==> config.mk <==
export PLATFORM = asap7
export DESIGN_NAME = multicycle_sequencer_flat
export DESIGN_NICKNAME = d
export VERILOG_FILES = /design/src/rtl/multicycle_sequencer_if.sv /design/src/rtl/multicycle_sequencer.sv /design/src/flat_wrapper.sv
export SDC_FILE = /design/constraint.sdc
export NUM_CORES = 1
export LEC_CHECK = 0
export BUFFER_PORTS_ARGS = -buffer_cell BUFx4_ASAP7_75t_R
export CORE_MARGIN = 2
export CORE_UTILIZATION = 45
export CORNER = BC
export CTS_BUF_LIST = BUFx8_ASAP7_75t_R
export CTS_CLUSTER_SIZE = 25
export DETAILED_ROUTE_END_ITERATION = 7
export PLACE_DENSITY = 0.8
export SLEW_MARGIN = 20
export SYNTH_ARGS = -nofsm -noshare
export SYNTH_HDL_FRONTEND = slang
export SYNTH_SLANG_ARGS = --single-unit
==> constraint.sdc <==
# times in ps, capacitances in fF
create_clock -name clk -period 370 [get_ports clk]
set_clock_uncertainty 20 [all_clocks]
set_input_delay 18.5 -clock clk [delete_from_list [all_inputs] [get_ports clk]]
set_output_delay 18.5 -clock clk [all_outputs]
set_load 2 [all_outputs]
==> src/rtl/multicycle_sequencer_if.sv <==
// Purpose: groups the sequencer's control inputs, memory handshakes, strobes and status.
// Latency: none, wiring only.
// Backpressure: req/ack pairs; a request holds until its ack, and acks without a request are ignored.
interface multicycle_sequencer_if #(
  parameter int PERF_CNT_W = 32
);
  logic                  run;
  logic [31:0]           instr;
  logic                  RegWr;
  logic                  MemtoReg;
  logic                  MemWr;
  logic                  imem_req;
  logic                  imem_ack;
  logic                  ir_we;
  logic                  dmem_req;
  logic                  dmem_we;
  logic                  dmem_ack;
  logic                  rf_we;
  logic                  pc_we;
  logic                  halt;
  logic                  fault;
  logic [2:0]            state;
  logic [PERF_CNT_W-1:0] instret;

  // Sequencer side
  modport master (
    input  run, instr, RegWr, MemtoReg, MemWr, imem_ack, dmem_ack,
    output imem_req, ir_we, dmem_req, dmem_we, rf_we, pc_we, halt, fault, state, instret
  );

  // Datapath / memory side
  modport slave (
    output run, instr, RegWr, MemtoReg, MemWr, imem_ack, dmem_ack,
    input  imem_req, ir_we, dmem_req, dmem_we, rf_we, pc_we, halt, fault, state, instret
  );
endinterface

==> src/rtl/multicycle_sequencer.sv <==
// Purpose: multi-cycle RV32I control FSM (fetch/decode/exec/mem/wb) with a memory-wait watchdog and instret counter.
// Latency: with zero-wait memory, ALU and store take 4 cycles and load takes 5; each memory wait cycle adds 1.
// Backpressure: imem_req and dmem_req stay high until their ack; MEM_WAIT_MAX unacked cycles send the FSM to FAULT.
module multicycle_sequencer #(
  parameter int MEM_WAIT_MAX = 16,
  parameter int PERF_CNT_W   = 32
) (
  input  logic                  clk,
  input  logic                  rst_n,
  multicycle_sequencer_if.master bus
);

  typedef enum logic [2:0] {
    S_IDLE   = 3'd0,
    S_FETCH  = 3'd1,
    S_DECODE = 3'd2,
    S_EXEC   = 3'd3,
    S_MEM    = 3'd4,
    S_WB     = 3'd5,
    S_HALT   = 3'd6,
    S_FAULT  = 3'd7
  } state_t;

  localparam int                WAIT_W    = $clog2(MEM_WAIT_MAX + 1);
  localparam logic [WAIT_W-1:0] WAIT_LAST = WAIT_W'(MEM_WAIT_MAX - 1);
  localparam logic [31:0]       EBREAK    = 32'h0010_0073;

  state_t                state_q, state_d;
  logic [WAIT_W-1:0]     wait_cnt_q, wait_cnt_d;
  logic [PERF_CNT_W-1:0] instret_q;
  logic                  retire;

  logic imem_req, ir_we, dmem_req, dmem_we, rf_we, pc_we, halt, fault;

  // State, watchdog counter and retired-instruction counter registers
  always_ff @(posedge clk or negedge rst_n) begin
    if (!rst_n) begin
      state_q    <= S_IDLE;
      wait_cnt_q <= '0;
      instret_q  <= '0;
    end else begin
      state_q    <= state_d;
      wait_cnt_q <= wait_cnt_d;
      if (retire) begin
        instret_q <= instret_q + PERF_CNT_W'(1);
      end
    end
  end

  // Next-state, watchdog and strobe decode; outputs depend only on the current state and inputs
  always_comb begin
    state_d    = state_q;
    wait_cnt_d = wait_cnt_q;
    retire     = 1'b0;
    imem_req   = 1'b0;
    ir_we      = 1'b0;
    dmem_req   = 1'b0;
    dmem_we    = 1'b0;
    rf_we      = 1'b0;
    pc_we      = 1'b0;
    halt       = 1'b0;
    fault      = 1'b0;

    unique case (state_q)
      S_IDLE: begin
        if (bus.run) begin
          state_d    = S_FETCH;
          wait_cnt_d = '0;
        end
      end

      S_FETCH: begin
        imem_req = 1'b1;
        if (bus.imem_ack) begin
          // IR captures the fetched word in the same cycle as the ack
          ir_we   = 1'b1;
          state_d = S_DECODE;
        end else if (wait_cnt_q == WAIT_LAST) begin
          state_d = S_FAULT;
        end else begin
          wait_cnt_d = wait_cnt_q + WAIT_W'(1);
        end
      end

      S_DECODE: begin
        state_d = (bus.instr == EBREAK) ? S_HALT : S_EXEC;
      end

      S_EXEC: begin
        if (bus.MemtoReg || bus.MemWr) begin
          state_d    = S_MEM;
          wait_cnt_d = '0;
        end else begin
          state_d = S_WB;
        end
      end

      S_MEM: begin
        dmem_req = 1'b1;
        dmem_we  = bus.MemWr;
        if (bus.dmem_ack) begin
          if (bus.MemWr) begin
            // A store has nothing to write back, so it retires on its ack
            pc_we      = 1'b1;
            retire     = 1'b1;
            state_d    = bus.run ? S_FETCH : S_IDLE;
            wait_cnt_d = '0;
          end else begin
            state_d = S_WB;
          end
        end else if (wait_cnt_q == WAIT_LAST) begin
          state_d = S_FAULT;
        end else begin
          wait_cnt_d = wait_cnt_q + WAIT_W'(1);
        end
      end

      S_WB: begin
        rf_we      = bus.RegWr;
        pc_we      = 1'b1;
        retire     = 1'b1;
        state_d    = bus.run ? S_FETCH : S_IDLE;
        wait_cnt_d = '0;
      end

      S_HALT: begin
        halt = 1'b1;
        if (!bus.run) begin
          state_d = S_IDLE;
        end
      end

      S_FAULT: begin
        // Terminal until reset: a stuck memory must not be retried silently
        fault = 1'b1;
      end

      default: begin
        state_d = S_FAULT;
      end
    endcase
  end

  assign bus.imem_req = imem_req;
  assign bus.ir_we    = ir_we;
  assign bus.dmem_req = dmem_req;
  assign bus.dmem_we  = dmem_we;
  assign bus.rf_we    = rf_we;
  assign bus.pc_we    = pc_we;
  assign bus.halt     = halt;
  assign bus.fault    = fault;
  assign bus.state    = state_q;
  assign bus.instret  = instret_q;

endmodule

==> src/flat_wrapper.sv <==
// flat-port wrapper written by rule: the top's interface ports become plain ports
module multicycle_sequencer_flat 
#(
  parameter int MEM_WAIT_MAX = 16,
  parameter int PERF_CNT_W   = 32
)
  (clk, rst_n, bus_run, bus_instr, bus_RegWr, bus_MemtoReg, bus_MemWr, bus_imem_ack, bus_dmem_ack, bus_imem_req, bus_ir_we, bus_dmem_req, bus_dmem_we, bus_rf_we, bus_pc_we, bus_halt, bus_fault, bus_state, bus_instret);
  multicycle_sequencer_if #(.PERF_CNT_W(PERF_CNT_W)) bus_i ();
  input  logic clk;
  input  logic rst_n;
  input wire logic [$bits(bus_i.run)-1:0] bus_run;
  input wire logic [$bits(bus_i.instr)-1:0] bus_instr;
  input wire logic [$bits(bus_i.RegWr)-1:0] bus_RegWr;
  input wire logic [$bits(bus_i.MemtoReg)-1:0] bus_MemtoReg;
  input wire logic [$bits(bus_i.MemWr)-1:0] bus_MemWr;
  input wire logic [$bits(bus_i.imem_ack)-1:0] bus_imem_ack;
  input wire logic [$bits(bus_i.dmem_ack)-1:0] bus_dmem_ack;
  output wire logic [$bits(bus_i.imem_req)-1:0] bus_imem_req;
  output wire logic [$bits(bus_i.ir_we)-1:0] bus_ir_we;
  output wire logic [$bits(bus_i.dmem_req)-1:0] bus_dmem_req;
  output wire logic [$bits(bus_i.dmem_we)-1:0] bus_dmem_we;
  output wire logic [$bits(bus_i.rf_we)-1:0] bus_rf_we;
  output wire logic [$bits(bus_i.pc_we)-1:0] bus_pc_we;
  output wire logic [$bits(bus_i.halt)-1:0] bus_halt;
  output wire logic [$bits(bus_i.fault)-1:0] bus_fault;
  output wire logic [$bits(bus_i.state)-1:0] bus_state;
  output wire logic [$bits(bus_i.instret)-1:0] bus_instret;
  assign bus_i.run = bus_run;
  assign bus_i.instr = bus_instr;
  assign bus_i.RegWr = bus_RegWr;
  assign bus_i.MemtoReg = bus_MemtoReg;
  assign bus_i.MemWr = bus_MemWr;
  assign bus_i.imem_ack = bus_imem_ack;
  assign bus_i.dmem_ack = bus_dmem_ack;
  assign bus_imem_req = bus_i.imem_req;
  assign bus_ir_we = bus_i.ir_we;
  assign bus_dmem_req = bus_i.dmem_req;
  assign bus_dmem_we = bus_i.dmem_we;
  assign bus_rf_we = bus_i.rf_we;
  assign bus_pc_we = bus_i.pc_we;
  assign bus_halt = bus_i.halt;
  assign bus_fault = bus_i.fault;
  assign bus_state = bus_i.state;
  assign bus_instret = bus_i.instret;
  multicycle_sequencer #(.MEM_WAIT_MAX(MEM_WAIT_MAX), .PERF_CNT_W(PERF_CNT_W)) u_core (.clk(clk), .rst_n(rst_n), .bus(bus_i));
endmodule
==> results of run 1 <==
-- placed cells by master, fill, tap and decap left out, types with 6 or more instances in the layout --
| cell type | netlist | final |
|---|---|---|
| AO21x1_ASAP7_75t_R | 6 | 6 |
| OR5x1_ASAP7_75t_R | 9 | 9 |
| DFFASRHQNx1_ASAP7_75t_R | 40 | 40 |
| NOR2x1_ASAP7_75t_R | 10 | 10 |
| TIEHIx1_ASAP7_75t_R | 1 | 40 |
| OA21x2_ASAP7_75t_R | 9 | 9 |
| BUFx4_ASAP7_75t_R | 0 | 82 |
| XNOR2x2_ASAP7_75t_R | 24 | 24 |
| OR4x1_ASAP7_75t_R | 19 | 19 |
| BUFx8_ASAP7_75t_R | 0 | 6 |
| NAND2x1_ASAP7_75t_R | 10 | 10 |
| INVx1_ASAP7_75t_R | 47 | 49 |
| OR3x1_ASAP7_75t_R | 21 | 21 |
| AND2x2_ASAP7_75t_R | 7 | 7 |
-- power groups by stage --
stage	Combinational [mW]	Sequential, mW	Clock, mW
global placement	0.331	0.235	0
global route	0.349	0.235	0.133
finish	0.334	0.232	0.128
CTS	0.335	0.232	0.129
floorplan	0.254	0.213	0
detailed placement	0.333	0.235	0
-- worst max-delay path: cells and delay by family, from the launching register on --
family,cells,cell delay (ps)
XOR/XNOR,1,10
buffers and inverters,1,25
AND/OR/NAND/NOR,2,83
AO/OA/AOI/OAI,1,35
flip-flops,1,74
-- through the flow --
step | cells | hold slack, ps | power (mW) | setup slack (ps) | utilization
4_1_cts | 442 | 3.99 | 0.697 | 107 | 0.638
5_1_grt | 442 | 6.03 | 0.717 | 101 | 0.638
6_report | 442 | 4.76 | 0.695 | 106 | 0.638
2_1_floorplan | 288 | -18.4 | 0.467 | 133 | -
3_3_place_gp | 430 | 13.5 | 0.566 | 113 | 0.619
3_5_place_dp | 430 | 14.2 | 0.569 | 109 | 0.619
-- registers in the layout, indices dropped and copies added, names as in the netlist --
register / count
u_core.bus.instret: 32
u_core.bus.state: 3
u_core.wait_cnt_q: 5
-- final cells by class --
cell class / instances / area share
Sequential cell: 40 / 0.315
Inverter: 48 / 0.0439
Clock inverter: 2 / 0.00181
Tie cell: 40 / 0.0363
Clock buffer: 6 / 0.0218
Timing Repair Buffer: 86 / 0.180
Multi-Input combinational cell: 156 / 0.363
Tap cell: 64 / 0.0387
-- layer usage --
metal	global-route usage	share of wire	vias to the layer above
M2	0.128	0.35	1485
M7	0	0	-
M6	0	0	0
M4	0.0512	0.19	29
M3	0.107	0.43	204
M1	-	-	1056
M5	0.0141	0.028	0
-- cell families (layout without fill, tap and decap cells) --
logic type,after synthesis,count (layout),share of synthesized area
other,1,40,0.00125
AND/OR/NAND/NOR,99,99,0.272
XOR/XNOR,29,29,0.134
AO/OA/AOI/OAI,28,28,0.0917
buffers and inverters,52,142,0.0685
flip-flops,40,40,0.432
-- worst max-delay path by stage --
stage	to	slack, ps	from	cells after the start
floorplan	u_core.bus.instret[29]	133	u_core.bus.instret[7]	5
detailed placement	u_core.bus.instret[29]	109	u_core.bus.state[1]	5
finish	u_core.bus.instret[29]	106	u_core.bus.state[1]	5
CTS	u_core.bus.instret[29]	107	u_core.bus.state[1]	5
global placement	u_core.bus.instret[29]	113	u_core.bus.state[1]	5
global route	u_core.bus.instret[29]	101	u_core.bus.state[1]	5
==> metrics.txt, run 1 <==
endpoint of the lowest-slack register-to-register path u_core.bus.instret[29]; area share of the largest cell type after synthesis 0.432; highest clock rate around 3800 MHz; multi-input gate area in the final layout 17.5 um2; growth of design area from synthesis to finish 37.2%; number of hold violations in the final report 0; count of input and output buffers 82; status completed; area of all placed cells without fillers between 40 and 50 um2; worst flop-to-flop path startpoint u_core.bus.state[1]; Reg clk slew, reported paths about 12 ps; post-route DRC violation count 0; leftover overflow at the end of global routing 0; maximum VDD drop between 0.004 and 0.005 V; synthesized area per cell 0.141 um2; slew at the pin closest to its max-slew limit 131 ps; Ant. Diodes 0; M4 WL 152 um; required time reported for the critical path endpoint 372 ps; die area 165 um2; register area share after synthesis 0.432; Total Nets Final 417; number of unique standard cell types used by synthesis 29; Hold Path Cell Cnt 4; initial cell density of the core 0.465; unrepaired setup endpoints after global routing no; Critical-path top delay cell DFFASRHQNx1_ASAP7_75t_R; headroom to the max-slew limit 0.590; power density over the cells 14400 mW/mm2; Chip Width 12.8 um; class of the worst hold path in -> reg; WL/cell ~1.9 um; Leakage Power roughly 30 nW; worst path arrival time 266 ps; placed cell areas 46.8 um2; Reg2Reg Setup Slack ~110 ps; largest stage delay on the critical path 74 ps; Most used DFF post-synth DFFASRHQNx1_ASAP7_75t_R; routed length on M2 291 um; Detailed Routing Iterations Pass 1 4; fraction of power consumed by the clock network 0.185; CTS hold repair buffers 4; fraction of layout instances using a drive strength above 1 0.402; overall routing resource usage 0.0608; total of endpoints with negative setup slack in the final report 0; fraction of power spent switching nets 0.366; NetSw 0.254 mW; share of power burned in registers 0.334; critical setup path kind reg -> reg; Final min period 264 ps; biggest area contributors in the synthesized netlist DFFASRHQNx1_ASAP7_75t_R (43%), XNOR2x2_ASAP7_75t_R (11%), INVx1_ASAP7_75t_R (5.9%), OR4x1_ASAP7_75t_R (5.5%), OR3x1_ASAP7_75t_R (5.2%); filler cell count slightly below 400; final HPWL from detailed placement 686 um; Post-synth ARST share 1.00; fin. max-slew vios 0; most frequently used cell type in the post-synthesis netlist INVx1_ASAP7_75t_R; top cell type by total area after synthesis DFFASRHQNx1_ASAP7_75t_R; max-cap check violation count 0; clock buffer count from CTS 5; detailed-routed wire length on M3 352 um; critical path endpoint category register; cell types with the highest counts after synthesis INVx1_ASAP7_75t_R (47), DFFASRHQNx1_ASAP7_75t_R (40), XNOR2x2_ASAP7_75t_R (24), OR3x1_ASAP7_75t_R (21), OR4x1_ASAP7_75t_R (19); standard cell core area about 76 um2; level count of the clock H-tree 2; first-pass GRT wire length between 1000 and 1500 um; insertion delay of the later-clocked pin in the worst-skew pair 36 ps; area taken by flip-flops and latches 15.2 um2; Core Rows 32; total standard cell area after synthesis 35.1 um2; Die Y-Extent about 13 um; depth of the worst register-to-register path 5; Iteration-0 DRC Markers 143; ports placed on the boundary 83; startpoint of the lowest-slack hold path bus_instr[27]; total vias in the final route 2774; total clock sinks 40; number of synthesized register bits 40; Yosys warning count 1; final clock period utilization by the worst path 0.714; Post-CTS Resized 0; clock tree from TritonCTS built; maximum net fanout on the critical path 13; largest net degree at the start of global routing 41; Total Wirelength 820 um; Vias per Instance 6.28; Clock Path Buffers 2; internal power consumption 0.440 mW; endpoint of the worst hold-timing path u_core.bus.state[2]; clock tree root driver cell BUFx8_ASAP7_75t_R; Setup Buffers After CTS 0; CP Cell Sequence INVx2 -> AO211x2 -> OR4x2 -> OR5x1 -> XNOR2x1; Post-Syn Instances 249; aggregate negative setup slack 0 ps; Detail Route Antenna Nets 0; gpl congestion 0.557; type of element launching the critical path register; vias in the first global route 2619; combinational share of power 0.481
(Power assumes the default switching activity.)
==> run 2, diff against run 1 <==
--- a/config.mk
+++ b/config.mk
@@ -12,7 +12,7 @@
 export CTS_BUF_LIST = BUFx8_ASAP7_75t_R
 export CTS_CLUSTER_SIZE = 25
 export DETAILED_ROUTE_END_ITERATION = 7
-export PLACE_DENSITY = 0.8
+export PLACE_DENSITY = 0.83
 export SLEW_MARGIN = 20
 export SYNTH_ARGS = -nofsm -noshare
 export SYNTH_HDL_FRONTEND = slang
==> constraint.sdc (replaced) <==
# times in ps, capacitances in fF
create_clock -name clk -period 222 [get_ports clk]
set_clock_uncertainty 20 [all_clocks]
set_input_delay 11.1 -clock clk [delete_from_list [all_inputs] [get_ports clk]]
set_output_delay 11.1 -clock clk [all_outputs]
set_load 2 [all_outputs]
==> run 2 against run 1 <==
  * The flow now finishes with violations (negative setup slack)
  * Largest cell class unchanged
  * First-iteration DRC count down 43%
  * Clock power up 78%
  * Register-to-register slack worse by 110 ps
  * Routed wire length up 2.8%
  * Cell area up 5.5%
  * Sequential power up 48%
  * Critical path depth unchanged
  * Via count up 3.4%
  * Sequential cell count unchanged
  * Clock-buffer cell count up 1
==> metrics.txt, run 2 (same netlist as run 1, synthesis figures left out) <==
clock tree root driver cell BUFx8_ASAP7_75t_R; type of element launching the critical path register; first-pass GRT wire length 1360 um (+2.5%); power density over the cells 24700 mW/mm2 (+71%); Iteration-0 DRC Markers 81 (-43%); fraction of power spent switching nets 0.349 (-0.0171); Die Y-Extent 12.8 um (unchanged); top library cells by usage in the layout, fill and taps aside BUFx4_ASAP7_75t_R (82), INVx1_ASAP7_75t_R (46), DFFASRHQNx1_ASAP7_75t_R (40), TIEHIx1_ASAP7_75t_R (40), BUFx3_ASAP7_75t_R (26); WL/cell 1.79 um (-3.3%); multi-input gate area in the final layout 17.5 um2 (unchanged); count of input and output buffers 82 (unchanged); final clock period utilization by the worst path 1.02 (+0.309); total clock sinks 40 (unchanged); post-route DRC violation count 0 (unchanged); Vias per Instance 6.10 (-2.8%); fin. max-slew vios 0 (unchanged); placed cell areas 49.0 um2 (+4.8%); Ant. Diodes 0 (unchanged); critical setup path kind reg -> reg; Clock Path Buffers 2 (unchanged); clock buffer count from CTS 5 (unchanged); Post-CTS Resized 0 (unchanged); total vias in the final route 2867 (+3.4%); hold_ws 1.28 ps (-3.48 ps); filler cell count 377 (-4.8%); growth of design area from synthesis to finish 44.8%; Reg2Reg Setup Slack -5 ps (-111 ps); Cell Count Post-Placement 455 (+5.8%); insertion delay of the later-clocked pin in the worst-skew pair 37 ps (about the same); Final min period 227 ps (-37.2 ps); highest clock rate 4400 MHz (+16%); clock tree from TritonCTS built; sum of buffers and inverters on the critical path 0 (-1); launch point of the critical path u_core.bus.instret[9]; post-route insts no fill 470 (+6.3%); Critical path destination u_core.bus.instret[29]; worst path arrival time 230 ps (-36 ps); CP Cell Sequence OR3x2 -> OR4x1 -> OR4x2 -> OR5x1 -> XNOR2x1; max-cap check violation count 0 (unchanged); area taken by flip-flops and latches 15.2 um2 (unchanged); critical path endpoint category register; die area 165 um2 (unchanged); share of power burned in registers 0.273 (-0.061); level count of the clock H-tree 2 (unchanged); Total Wirelength 843 um (+2.8%); Critical Path Stages 5 (unchanged); endpoint of the lowest-slack register-to-register path u_core.bus.instret[29]; leftover overflow at the end of global routing 0 (unchanged); most frequent standard cell in the layout excluding fill and tap cells BUFx4_ASAP7_75t_R; number of hold violations in the final report 0 (unchanged); combinational share of power 0.545 (+0.064); depth of the worst register-to-register path 5 (unchanged); gpl congestion 0.582 (+4.5%); standard cell core area 75.6 um2 (unchanged); Core Rows 32 (unchanged); slew at the pin closest to its max-slew limit 129 ps (-2.52 ps); fraction of layout instances using a drive strength above 1 0.451 (+0.0486); NetSw 0.438 mW (+72%); overall routing resource usage 0.0627 (+0.00193); Chip Width 12.8 um (unchanged); worst flop-to-flop path startpoint u_core.bus.instret[9]; maximum net fanout on the critical path 7 (-6); largest net degree at the start of global routing 41 (unchanged); vias in the first global route 2806 (+7.1%); largest stage delay on the critical path 43 ps (-31 ps); Detailed Routing Iterations Pass 1 3 (-1); required time reported for the critical path endpoint 225 ps (-147 ps); final HPWL from detailed placement 706 um (+2.8%); maximum VDD drop 0.00647 V (+60%); headroom to the max-slew limit 0.598 (+0.00787); Detail Route Antenna Nets 0 (unchanged); unrepaired setup endpoints after global routing yes; Critical-path top delay cell DFFASRHQNx1_ASAP7_75t_R; fraction of power consumed by the clock network 0.182 (-0.003); Reg clk slew, reported paths 11 ps (about the same); class of the worst hold path in -> reg; number of flip-flops in the largest register 32 (unchanged); Total Nets Final 446 (+7.0%); internal power consumption 0.818 mW (+86%); initial cell density of the core 0.465 (unchanged); Leakage Power 32.9 nW (+11%); area of all placed cells without fillers 50.9 um2 (+5.5%); status complete, but fails checks; failing checks negative setup slack; setup slack after placement -3.88 ps (-113 ps); total of endpoints with negative setup slack in the final report 10 (+10); ports placed on the boundary 83 (unchanged); slack of the critical path -5.04 ps (-111 ps); critical path's top delay family simple AND/OR/NAND/NOR gates
-- run 2: layout make-up --
cell class	instances	share of cell area
flip-flops and latches	40	0.298
multi-input cells	156	0.344
well taps	64	0.0367
clock buffers	7	0.0241
inverters	48	0.0418
repair buffers	115	0.221
tie cells	40	0.0344
-- run 2: power groups by stage --
stage / registers [mW] / logic (mW) / clock network, mW
2_1_floorplan: 0.355 / 0.424 / 0
4_1_cts: 0.344 / 0.689 / 0.231
6_report: 0.343 / 0.685 / 0.228
3_5_place_dp: 0.349 / 0.679 / 0
3_3_place_gp: 0.346 / 0.674 / 0
5_1_grt: 0.347 / 0.718 / 0.237
-- run 2: repair_timing --
item                       in CTS  in global routing
hold buffers                    6                  0
gates cloned                    0                  0
pin swaps                       4                  1
hold endpoints to repair       44                  0
setup buffers                   1                  1
setup endpoints to repair       9                 12
-- run 2: tightest hold or removal path: stages --
cell                 delay (ps)
BUFx4_ASAP7_75t_R            16
INVx1_ASAP7_75t_R             5
OR5x1_ASAP7_75t_R            13
OR5x1_ASAP7_75t_R            17
AOI21x1_ASAP7_75t_R           7
-- run 2: stage by stage --
stage / setup TNS (ps) / util / power, mW
6_report: -20.9 / 0.673 / 1.26
5_1_grt: -62.4 / 0.673 / 1.30
4_1_cts: -14.9 / 0.672 / 1.26
3_5_place_dp: -6.04 / 0.649 / 1.03
3_3_place_gp: -0.652 / 0.649 / 1.02
2_1_floorplan: -71.0 / - / 0.779
-- run 2: worst min-delay path by stage --
| stage | startpoint | end | slack (ps) | depth (start not counted) |
|---|---|---|---|---|
| after global routing | bus_run | u_core.bus.state[0] | 3 | 5 |
| after floorplan | rst_n | u_core.bus.instret[0] | -26 | 0 |
| after detailed placement | rst_n | u_core.bus.instret[27] | 6 | 1 |
| final | bus_instr[5] | u_core.bus.state[2] | 1 | 5 |
| after global placement | rst_n | u_core.bus.instret[24] | 7 | 1 |
| after CTS | bus_instr[5] | u_core.bus.state[2] | 2 | 5 |
-- run 2: per-layer routing --
layer | GRT usage | wire length, um | part of all wire
M2 | 0.124 | 287 | 0.34
M3 | 0.116 | 379 | 0.45
M4 | 0.0524 | 154 | 0.18
M5 | 0.0168 | 21 | 0.025
M6 | 0 | 0 | 0
M7 | 0 | 0 | 0
==> run 3, diff against run 2 <==
--- a/config.mk
+++ b/config.mk
@@ -12,7 +12,7 @@
 export CTS_BUF_LIST = BUFx8_ASAP7_75t_R
 export CTS_CLUSTER_SIZE = 25
 export DETAILED_ROUTE_END_ITERATION = 7
-export PLACE_DENSITY = 0.83
+export PLACE_DENSITY = 0.8
 export SLEW_MARGIN = 20
 export SYNTH_ARGS = -nofsm -noshare
 export SYNTH_HDL_FRONTEND = slang
==> constraint.sdc (replaced) <==
# times in ps, capacitances in fF
create_clock -name clk -period 240 [get_ports clk]
set_clock_uncertainty 20 [all_clocks]
set_input_delay 12 -clock clk [delete_from_list [all_inputs] [get_ports clk]]
set_output_delay 12 -clock clk [all_outputs]
set_load 0.5 [all_outputs]
==> run 3 against run 2 <==
  * The flow now finishes without violations
  * Cell area fell by 2.2%
  * Hold slack improved by 1.2 ps
  * Routed wire length fell by 3.7%
  * Core utilization fell by 1.5 points
  * First-iteration DRC count rose by 56%
  * Sequential share of layout area rose by 0.67 points
  * Largest power group unchanged
==> metrics.txt, run 3 (same netlist as run 1, synthesis figures left out) <==
Setup Buffers After CTS 0 (-1); Reg2Reg Setup Slack 6 ps (+11 ps); Total Wirelength 812 um (-3.7%); vias in the first global route 2730 (-2.7%); class of the worst hold path in -> reg; slew at the pin closest to its max-slew limit 132 ps (+3.41 ps); number of hold violations in the final report 0 (unchanged); endpoint of the worst hold-timing path u_core.bus.state[2]; depth of the worst register-to-register path 5 (unchanged); total power after layout 1.09 mW (-13%); largest stage delay on the critical path 43 ps (about the same); clock buffer count from CTS 5 (unchanged); level count of the clock H-tree 2 (unchanged); first-pass GRT wire length 1310 um (-3.7%); power density over the cells 21900 mW/mm2 (-11%); insertion delay of the later-clocked pin in the worst-skew pair 36 ps (about the same); clock tree root driver cell BUFx8_ASAP7_75t_R; growth of design area from synthesis to finish 41.6%; Reg clk slew, reported paths 11 ps (about the same); total of endpoints with negative setup slack in the final report 0 (-10); Iteration-0 DRC Markers 126 (+56%); count of input and output buffers 82 (unchanged); filler cell count 397 (+5.3%); number of flip-flops in the largest register 32 (unchanged); standard cell core area 75.6 um2 (unchanged); unrepaired setup endpoints after global routing no; Leakage Power 31.3 nW (-4.9%); worst flop-to-flop path startpoint u_core.bus.instret[7]; Detail Route Antenna Nets 0 (unchanged); critical path's top delay family simple AND/OR/NAND/NOR gates; WL/cell 1.77 um (-1.6%); total clock sinks 40 (unchanged); Detailed Routing Iterations Pass 1 4 (+1); post-route DRC violation count 0 (unchanged); Clock Path Buffers 2 (unchanged); top library cells by usage in the layout, fill and taps aside BUFx4_ASAP7_75t_R (82), INVx1_ASAP7_75t_R (49), DFFASRHQNx1_ASAP7_75t_R (40), TIEHIx1_ASAP7_75t_R (40), XNOR2x2_ASAP7_75t_R (24); initial cell density of the core 0.465 (unchanged); required time reported for the critical path endpoint 242 ps (+17 ps); aggregate negative setup slack 0 ps (+20.9 ps); Hold Path Cell Cnt 5 (unchanged); most frequent standard cell in the layout excluding fill and tap cells BUFx4_ASAP7_75t_R; total vias in the final route 2810 (-2.0%); Ant. Diodes 0 (unchanged); critical setup path kind reg -> reg; final HPWL from detailed placement 679 um (-3.8%); maximum VDD drop 0.00529 V (-18%); critical path endpoint category register; ports placed on the boundary 83 (unchanged); Post-CTS Resized 0 (unchanged); die area 165 um2 (unchanged); Final min period 234 ps (+7.25 ps); endpoint of the lowest-slack register-to-register path u_core.bus.instret[29]; Vias per Instance 6.11 (+0.14%); CP Cell Sequence OR3x2 -> OR4x1 -> OR4x2 -> OR5x1 -> XNOR2x1; Total Nets Final 435 (-2.5%); maximum net fanout on the critical path 7 (unchanged); leftover overflow at the end of global routing 0 (unchanged); final clock period utilization by the worst path 0.976 (-0.0465); fraction of layout instances using a drive strength above 1 0.429 (-0.0214); sum of buffers and inverters on the critical path 0 (unchanged); clock tree from TritonCTS built; startpoint of the lowest-slack hold path bus_instr[5]; status completed; largest net degree at the start of global routing 41 (unchanged); overall routing resource usage 0.0599 (-0.00277); worst path arrival time 236 ps (+6 ps); Core Rows 32 (unchanged); gpl congestion 0.569 (-2.1%); headroom to the max-slew limit 0.587 (-0.0106); Chip Width 12.8 um (unchanged); type of element launching the critical path register; CTS hold repair buffers 6 (unchanged); fin. max-slew vios 0 (unchanged); Die Y-Extent 12.8 um (unchanged); Critical-path top delay cell DFFASRHQNx1_ASAP7_75t_R; highest clock rate 4270 MHz (-3.1%); max-cap check violation count 0 (unchanged); launch point of the critical path u_core.bus.instret[7]
## run 3: cell count changes in the layout (fill, tap and decap cells not counted), sizes merged
cell  delta
BUF     -12
INV      +2
## run 3: worst max path at each step
stage,end,slack (ps),cells past startpoint
after floorplan,u_core.bus.instret[29],3,5
after global placement,u_core.bus.instret[29],10,5
after detailed placement,u_core.bus.instret[29],8,5
after CTS,u_core.bus.instret[29],6,5
after global routing,u_core.bus.instret[23],0.7,5
final,u_core.bus.instret[29],6,5
## run 3: cell type report
type	count	area, um2	area share
clock inverter	2	0.0875	0.00176
tap	64	1.87	0.0375
sequential	40	15.2	0.305
clock buffer	6	1.05	0.0211
timing repair buffer	104	10.2	0.205
multi-input combinational	156	17.5	0.352
inverter	48	2.11	0.0425
tie	40	1.75	0.0352
## run 3: per-layer routing
layer  vias up  routed length, um  GRT usage  part of all wire
M1        1092                  -          -                 -
M2        1460                282      0.121              0.35
M4          27                156     0.0539              0.19
M5           2                 21     0.0156             0.026
M6           2                  0   0.000372                 0
M3         227                350      0.106              0.43
M7           -                  1    0.00140            0.0012
## run 3: per-stage QoR
| step | instances | instance area, um2 | setup slack [ps] | hold slack (ps) | utilization |
|---|---|---|---|---|---|
| finish | 460 | 49.7 | 5.72 | 2.44 | 0.658 |
| global route | 460 | 49.7 | 0.740 | 2.72 | 0.658 |
| CTS | 460 | 49.7 | 6.32 | 1.98 | 0.658 |
| detailed placement | 446 | 48.2 | 7.66 | 6.48 | 0.637 |
| global placement | 446 | 48.2 | 10.0 | 7.12 | 0.637 |
| floorplan | 288 | 36.8 | 2.89 | -24.9 | - |
## run 3: worst reg2reg max path: stages (launching register included)
cell and delay, ps:
DFFASRHQNx1_ASAP7_75t_R 43, OR3x2_ASAP7_75t_R 28, OR4x1_ASAP7_75t_R 36, OR4x2_ASAP7_75t_R 43, OR5x1_ASAP7_75t_R 40, XNOR2x1_ASAP7_75t_R 10
## run 3: report_power, final
part           total, mW  internal, mW  leakage [nW]  switching [mW]
logic              0.579         0.321          25.5           0.258
clock network      0.195         0.115         0.946          0.0805
registers          0.318         0.285          4.83          0.0322
total               1.09         0.721          31.3           0.371
